$ cat config.mk
export PLATFORM = asap7
export DESIGN_NAME = icache_dm
export DESIGN_NICKNAME = d
export VERILOG_FILES = /design/src/rtl/icache_dm_pkg.sv /design/src/rtl/icache_refill_fsm.sv /design/src/rtl/icache_dm.sv
export SDC_FILE = /design/constraint.sdc
export NUM_CORES = 2
export LEC_CHECK = 0
export ABC_AREA = 1
export ABC_CLOCK_PERIOD_IN_PS = 465
export BUFFER_PORTS_ARGS = -buffer_cell BUFx2_ASAP7_75t_R
export CORE_MARGIN = 2
export CORE_UTILIZATION = 50
export CORNER = BC
export CTS_CLUSTER_DIAMETER = 30
export DETAILED_ROUTE_END_ITERATION = 12
export GPL_ROUTABILITY_DRIVEN = 0
export GPL_TIMING_DRIVEN = 0
export PLACE_DENSITY = 0.8
export RECOVER_POWER = 25
export SETUP_SLACK_MARGIN = 15.0
export SYNTH_ARGS = -nofsm -noshare
export SYNTH_HDL_FRONTEND = slang
export SYNTH_SLANG_ARGS = --single-unit
$ cat constraint.sdc
# times in ps, capacitances in fF
create_clock -name clk -period 465 [get_ports clk]
set_clock_uncertainty 5 [all_clocks]
set_input_delay 93 -clock clk [delete_from_list [all_inputs] [get_ports clk]]
set_output_delay 93 -clock clk [all_outputs]
set_load 0.5 [all_outputs]
$ cat src/rtl/icache_dm_pkg.sv
// Shared defaults and refill FSM state encoding for the direct-mapped instruction cache.
package icache_dm_pkg;
  localparam int ICACHE_LINE_WORDS = 4;
  localparam int ICACHE_NUM_LINES  = 16;

  typedef enum logic {
    ICS_IDLE   = 1'b0,
    ICS_REFILL = 1'b1
  } ics_state_e;
endpackage

$ cat src/rtl/icache_refill_fsm.sv
// Line refill sequencer: walks words 0..LINE_WORDS-1 of the missing line over the
// req/ack memory port and produces the array write strobes for the cache top.
module icache_refill_fsm
  import icache_dm_pkg::*;
#(
  parameter int LINE_WORDS = ICACHE_LINE_WORDS,
  parameter int NUM_LINES  = ICACHE_NUM_LINES,
  localparam int OFF_W = $clog2(LINE_WORDS),
  localparam int IDX_W = $clog2(NUM_LINES),
  localparam int TAG_W = 30 - OFF_W - IDX_W
) (
  input  logic             clk,
  input  logic             rst,
  input  logic             miss_i,
  input  logic [TAG_W-1:0] miss_tag_i,
  input  logic [IDX_W-1:0] miss_idx_i,
  input  logic             flush_i,
  input  logic             imem_ack_i,
  output logic             busy_o,
  output logic             imem_req_o,
  output logic [31:0]      imem_addr_o,
  output logic             wr_en_o,
  output logic [IDX_W-1:0] wr_idx_o,
  output logic [OFF_W-1:0] wr_off_o,
  output logic [TAG_W-1:0] wr_tag_o,
  output logic             line_done_o,
  output logic             line_valid_o
);
  ics_state_e       state_q;
  logic [OFF_W-1:0] cnt_q;
  logic [OFF_W-1:0] cnt_nxt;
  logic             kill_q;
  logic             req_q;
  logic [31:0]      addr_q;
  logic [TAG_W-1:0] line_tag_q;
  logic [IDX_W-1:0] line_idx_q;
  logic             ack;
  logic             last;
  logic             start;

  // An ack only counts while a request is outstanding.
  assign ack     = req_q & imem_ack_i;
  assign last    = ack & (cnt_q == OFF_W'(LINE_WORDS - 1));
  assign cnt_nxt = cnt_q + OFF_W'(1);
  assign start   = (state_q == ICS_IDLE) & miss_i & ~flush_i;

  always_ff @(posedge clk) begin
    if (rst) begin
      state_q <= ICS_IDLE;
      cnt_q   <= '0;
      kill_q  <= 1'b0;
      req_q   <= 1'b0;
      addr_q  <= '0;
    end else begin
      case (state_q)
        ICS_IDLE: begin
          if (start) begin
            state_q <= ICS_REFILL;
            cnt_q   <= '0;
            kill_q  <= 1'b0;
            req_q   <= 1'b1;
            addr_q  <= {miss_tag_i, miss_idx_i, {OFF_W{1'b0}}, 2'b00};
          end
        end
        ICS_REFILL: begin
          if (flush_i) kill_q <= 1'b1;
          if (ack) begin
            cnt_q <= cnt_nxt;
            if (last) begin
              state_q <= ICS_IDLE;
              req_q   <= 1'b0;
              kill_q  <= 1'b0;
            end else begin
              addr_q <= {line_tag_q, line_idx_q, cnt_nxt, 2'b00};
            end
          end
        end
      endcase
    end
  end

  always_ff @(posedge clk) begin
    if (start) begin
      line_tag_q <= miss_tag_i;
      line_idx_q <= miss_idx_i;
    end
  end

  assign busy_o       = (state_q == ICS_REFILL);
  assign imem_req_o   = req_q;
  assign imem_addr_o  = addr_q;
  assign wr_en_o      = ack;
  assign wr_idx_o     = line_idx_q;
  assign wr_off_o     = cnt_q;
  assign wr_tag_o     = line_tag_q;
  assign line_done_o  = last;
  // A flush landing on the final ack must also keep the line invalid.
  assign line_valid_o = last & ~kill_q & ~flush_i;
endmodule

$ cat src/rtl/icache_dm.sv
// Direct-mapped read-only instruction cache: same-cycle hits, stalled whole-line refill on miss.
module icache_dm
  import icache_dm_pkg::*;
#(
  parameter int LINE_WORDS = ICACHE_LINE_WORDS,
  parameter int NUM_LINES  = ICACHE_NUM_LINES
) (
  input  logic        clk,
  input  logic        rst,
  input  logic        inst_ren,
  input  logic [31:0] inst_addr,
  output logic [31:0] inst_data,
  output logic        inst_stall,
  input  logic        flush,
  output logic        imem_req,
  output logic [31:0] imem_addr,
  input  logic        imem_ack,
  input  logic [31:0] imem_rdata
);
  localparam int OFF_W = $clog2(LINE_WORDS);
  localparam int IDX_W = $clog2(NUM_LINES);
  localparam int TAG_W = 30 - OFF_W - IDX_W;

  logic [OFF_W-1:0] off;
  logic [IDX_W-1:0] idx;
  logic [TAG_W-1:0] tag;
  logic             hit;
  logic             busy;
  logic             wr_en;
  logic [IDX_W-1:0] wr_idx;
  logic [OFF_W-1:0] wr_off;
  logic [TAG_W-1:0] wr_tag;
  logic             line_done;
  logic             line_valid;
  logic             unused_addr_lsb;

  logic [NUM_LINES-1:0] valid_q;
  logic [TAG_W-1:0]     tag_q  [NUM_LINES];
  logic [31:0]          data_q [NUM_LINES*LINE_WORDS];

  assign off = inst_addr[OFF_W+1:2];
  assign idx = inst_addr[OFF_W+IDX_W+1:OFF_W+2];
  assign tag = inst_addr[31:OFF_W+IDX_W+2];
  assign unused_addr_lsb = ^inst_addr[1:0];

  assign hit        = inst_ren & valid_q[idx] & (tag_q[idx] == tag);
  assign inst_data  = hit ? data_q[{idx, off}] : 32'h0;
  assign inst_stall = busy | (inst_ren & ~hit);

  icache_refill_fsm #(
    .LINE_WORDS(LINE_WORDS),
    .NUM_LINES (NUM_LINES)
  ) u_refill (
    .clk         (clk),
    .rst         (rst),
    .miss_i      (inst_ren & ~hit),
    .miss_tag_i  (tag),
    .miss_idx_i  (idx),
    .flush_i     (flush),
    .imem_ack_i  (imem_ack),
    .busy_o      (busy),
    .imem_req_o  (imem_req),
    .imem_addr_o (imem_addr),
    .wr_en_o     (wr_en),
    .wr_idx_o    (wr_idx),
    .wr_off_o    (wr_off),
    .wr_tag_o    (wr_tag),
    .line_done_o (line_done),
    .line_valid_o(line_valid)
  );

  always_ff @(posedge clk) begin
    if (rst) begin
      valid_q <= '0;
    end else if (flush) begin
      valid_q <= '0;
    end else if (line_valid) begin
      valid_q[wr_idx] <= 1'b1;
    end
  end

  // Tag and data storage carry no reset; valid_q alone qualifies them.
  always_ff @(posedge clk) begin
    if (wr_en) data_q[{wr_idx, wr_off}] <= imem_rdata;
    if (line_done) tag_q[wr_idx] <= wr_tag;
  end
endmodule

Word level (Yosys, flattened, before mapping)
Memories as Yosys holds them, arrays and structs flattened.
Index checks and enable logic that the tools add are counted.
{"block": "op_classes", "add_sub_neg": 1, "order_cmp": 3, "n_eq_ne": 6, "n_mux": 29, "bitwise": 15, "n_reduce_logical": 5}
{"cell": "$mux 32", "count": 4}
{"cell": "$pmux 32 s2", "count": 1}
{"cell": "$eq 24x24->1", "count": 1}
{"cell": "$mux 1", "count": 16}
{"cell": "$or 16x16->16", "count": 1}
{"cell": "$lt 4x5->1 const B", "count": 2}
{"cell": "$and 1x1->1", "count": 9}
{"cell": "$ne 2x2->1 const B", "count": 3}
{"cell": "$pmux 1 s2", "count": 3}
{"cell": "$reduce_and 3->1", "count": 2}
{"cell": "$bmux 1 s4", "count": 1}
{"cell": "$demux 1 s4", "count": 1}
{"cell": "$ge 4x1->1 const B", "count": 1}
{"cell": "$mux 2", "count": 2}
{"cell": "$not 1->1", "count": 4}
{"cell": "$pmux 2 s2", "count": 1}
{"cell": "$add 2x1->2 const B", "count": 1}
{"cell": "$eq 2x2->1 const B", "count": 1}
{"cell": "$ne 2x1->1 const B", "count": 1}
{"cell": "$reduce_and 2->1", "count": 1}
{"cell": "$reduce_or 2->1", "count": 1}
{"cell": "$logic_and 1x1->1", "count": 1}
{"cell": "$or 1x1->1", "count": 1}
{"block": "word_totals", "register_bits": 81, "ramBits": 2432, "inputBits": 69, "out_inout_bits": 66, "word_cells": 69, "memories": 2}
{"name": "data_q", "depth": 64, "width": 32, "read_ports": 1, "rd_ports_with_merged_regs": 0, "wr": 1, "line": "icache_dm.sv:39", "text": "logic [31:0] data_q [NUM_LINES*LINE_WORDS];"}
{"name": "tag_q", "depth": 16, "width": 24, "read_ports": 1, "rd_ports_with_merged_regs": 0, "wr": 1, "line": "icache_dm.sv:38", "text": "logic [TAG_W-1:0] tag_q [NUM_LINES];"}

Depth between registers and ports, before layout
{"block": "depth", "depth_word": 10, "mapped_depth": 20, "depth_no_buf": 16}

Cells and area by module
Synthesis repeated with hierarchy kept, for this count alone.
{"block": "unflattened", "hier_cells": 14089, "area_unflattened_um2": 1757.546}
{"module": "icache_dm", "n_inst": 1, "cells_per_inst": 13666, "area_each_um2": 1706.166, "seq_area_each_um2": 713.837}
{"module": "icache_refill_fsm", "n_inst": 1, "cells_per_inst": 423, "area_each_um2": 51.380, "seq_area_each_um2": 18.371}

Worst setup path before layout
OpenSTA, ideal clock, no wires.
{"block": "synth_path", "path_type": "input-to-output", "from": "input inst_addr[5]", "to": "output inst_data[10]", "arrival_time_ps": 333.2, "required_ps": 367.0, "slack_ps": 33.8, "stages": 15, "path_buffers": 4, "path_cell_list": "BUFx6f > INVx4 > BUFx6f > BUFx3 > AOI21x1 > INVx1 > AOI21x1 > NAND2x1 > NAND2x1 > XOR2x2 > OA211x2 > AND4x1 > NAND2x1 > BUFx4f > NOR3x1"}
{"block": "synth_between", "elab_chain_cells": 5, "elab_cells_between_ends": 8, "classes_between": "1 x eq/ne; 3 x mux; 2 x bitwise; 2 x memory"}
{"element": "start: declaration", "line": "icache_dm.sv:11", "text": "input logic [31:0] inst_addr,"}
{"element": "branches (longest 4 deep; another with $mem_v2 16x24)"}
{"element": "$mux 32 (*)", "line": "icache_dm.sv:47", "text": "assign inst_data = hit ? data_q[{idx, off}] : 32'h0;"}
{"element": "end: declaration", "line": "icache_dm.sv:12", "text": "output logic [31:0] inst_data,"}
Every way passes the cells marked *. The select of a mux whose other input is x is not followed.

Worst setup path in the final report
{"block": "layout_path", "from": "input inst_addr[2]", "to": "output inst_data[11]"}
{"block": "layout_between", "elab_chain_cells": 2}
{"element": "$mem_v2 64x32"}
{"element": "$mux 32", "line": "icache_dm.sv:47"}
No other way between the ends.

==> flow_summary.yaml <==
run_status:
  outcome: "finished with violations"
  violations: "negative setup slack"
logic_synthesis:
  synthesis.area_um2: 1730
  syn_inst: 13600
  ys_types: 37
  ys_seq_elements: 2511
  synth_seq_area_share: 0.423
  ys.flop_type: "DFFHQNx1"
  postSynthAreaPerCell_um2: 0.128
  synth-warning-count: 1
  synth-async-reset-ratio: 0
finish:
  multiInputGateArea_um2: 883
  seq_area_um2: 732
  final_nets: 13900
  drive_gt1_frac: 0.302
  final_common_cell: "AO21x1"
  mostFrequentLayoutCells: "AO21x1, DFFHQNx1, OA21x2, NAND2x1, BUFx2"
  n_fill_cell: 16800
  antenna_cells: 0
  syn_to_final_growth_pct: 6.83
sta:
  maxSlewViolCount: 0
  fin_tns_setup_ps: -1739
  finalCritPeriodShare: 1.13
  maxSlewHeadroom: 0.603
  finalCriticalPeriod_ps: 527
  rsz0062_at_grt: "yes"
  hold_viol_final: 0
  setup_viol: 33
  fmax_mhz: 1900
  worstMarginPinSlew_ps: 127
  fin_ws_ps: -62.3
global_route:
  busiest_layer: "M2"
  grt_first_pass_wirelength_um: 103000
  grt_use_m3: 0.405
  globalRoutem4Util: 0.190
  grt_start_max_net_pins: 28
  track_usage: 0.235
  use_m2: 0.417
  first_global_vias: 117000
  overflow: 0
clock_tree:
  numCtsBuffers: 120
  clockRootBuffer: "BUFx16f"
  clk_latency_ps: 104
  clock_path_buffers: 3
  cts_tree: "built"
  clkSlewWorstSetupHoldPaths_ps: 19
  cts.sinks: 2511
  cts-htree-levels: 3
min_path:
  hold_path_class: "in -> reg"
  hold_path.startpoint: "imem_rdata[0]"
setup_path:
  critPathLaunchType: "input port"
  r2r_start: "u_refill.wr_off_o[0]"
  path_class: "in -> out"
  crit_arrival_ps: 429
  worstPathMaxFanout: 10
  critical_path.startpoint: "inst_addr[2]"
  endpoint_kind: "output pin"
  crit_required_ps: 367
routing:
  wire_per_inst_um: 5.64
  antenna_left: 0
  drt-total-wl_um: 82400
  drc_errors: 0
  first_iter_violations: 5226
  via_per_inst: 10.6
  vias: 154000
  first_pass_iters: 8
job:
  max_cap_violations: 0
place:
  placement.io_buffers: 93
  post-place-ws_ps: -127
  hpwl_um: 56700
die:
  coreArea_um2: 3440
  ios: 135
  die_h_um: 62.8
  die_x_um: 62.8
  initial_core_util: 0.502
  dieArea_um2: 3950
  row_count: 217
pwr:
  ir_worst_vdd_mv: 6.79
  p_leak_nw: 1220
  power_density_nw_per_um2: 11000
[final timing paths]
| path | cells after the start | slack [ps] | endpoint |
|---|---|---|---|
| worst max-delay path | 13 | -62 | inst_data[11] |
| worst min-delay path | 2 | 13 | data_q[3][0] |
| worst max register to register | 9 | 82 | data_q[47][3] |
| worst min register to register | 2 | 40 | data_q[56][31] |
[state kept, by name (all words and copies together), names as in the netlist]
name,cells
data_q,2048
tag_q,384
u_refill.imem_addr_o,30
u_refill.wr_tag_o,24
valid_q,16
u_refill.wr_idx_o,4
u_refill.wr_off_o,2
u_refill.busy_o,1
u_refill.imem_req_o,1
u_refill.kill_q,1
[per-stage QoR]
step	total power, mW	cells	utilization	instance area [um^2]	hold slack, ps
CTS	20.0	14600	0.534	1840	0.408
detailed placement	12.8	14300	0.510	1760	39.0
finish	20.4	14600	0.537	1850	13.0
floorplan	12.1	13600	-	1730	38.3
global route	20.4	14600	0.537	1850	13.5
global placement	12.8	14300	0.510	1760	38.7
[final cells by class]
| type | instances | area share |
|---|---|---|
| plain buffers | 1328 | 0.0593 |
| clock buffers | 185 | 0.0363 |
| clock inverters | 39 | 0.00347 |
| inverters | 332 | 0.00800 |
| multi-input cells | 9378 | 0.478 |
| flip-flops and latches | 2511 | 0.396 |
| well taps | 653 | 0.0103 |
| tie cells | 2 | 0.0000474 |
| repair buffers | 178 | 0.00815 |
[worst max-delay path: stages]
cell    delay (ps)
BUFx2           16
INVx1            9
BUFx3           26
BUFx2           40
BUFx2           40
AO21x1          29
AO21x1          15
AO21x1          21
AO21x1          20
AO21x1          23
OA21x2          18
NOR3x1          17
BUFx2           18
[power breakdown]
group          internal (mW)  leakage (nW)  switching [mW]
registers               9.01           319           0.407
logic                   1.49           825            1.84
clock network           4.42          72.6            3.20
[logic make-up after synthesis]
family                    synth area share
xor gates and xnor gates           0.00111
other                            0.0000253
DFF                                  0.423
buffers and inverters               0.0671
and+or+nand+nor                      0.174
AOI/OAI and AO/OA                    0.335
[cells in the mapped netlist (2+ instances only)]
master	count	area (um^2)
BUFx4	2	0.204
NOR2x1	846	74.0
OR2x2	12	1.05
BUFx3	35	3.06
BUFx4f	18	2.10
AOI21x1	339	39.5
NAND3x1	17	2.73
AO221x1	2	0.292
INVx1	328	14.3
OA22x2	2	0.292
AND2x2	129	11.3
XOR2x2	12	1.92
BUFx2	1229	89.6
AND4x1	4	0.408
AO21x2	9	0.919
NOR3x1	37	5.93
OAI21x1	340	39.7
AOI211x1	20	3.50
INVx2	2	0.117
AO21x1	2977	260
OR3x1	6	0.525
AND5x1	2	0.233
OA211x2	22	2.57
BUFx5	10	1.17
OA21x2	2263	231
AND3x1	107	9.36
DFFHQNx1	2511	732
BUFx12f	3	0.787
NAND2x1	2228	195
BUFx6f	31	4.52
[what timing repair did]
item / in CTS / in global routing
resized for setup: 229 / 65
hold buffers: 3 / 0
pin swaps: 21 / 38
gates cloned: 4 / 5
setup endpoints to repair: 33 / 33
setup buffers: 24 / 49
hold endpoints to repair: 4 / 0
[routing by layer]
metal | wire length (um) | up-vias | share of wire
M7 | 661 | - | 0.0080
M6 | 1990 | 234 | 0.024
M5 | 8750 | 1567 | 0.11
M4 | 19700 | 5787 | 0.24
M3 | 32700 | 21800 | 0.40
M2 | 18600 | 79100 | 0.23
M1 | - | 45900 | -
Power figures use the tool's default switching activity.
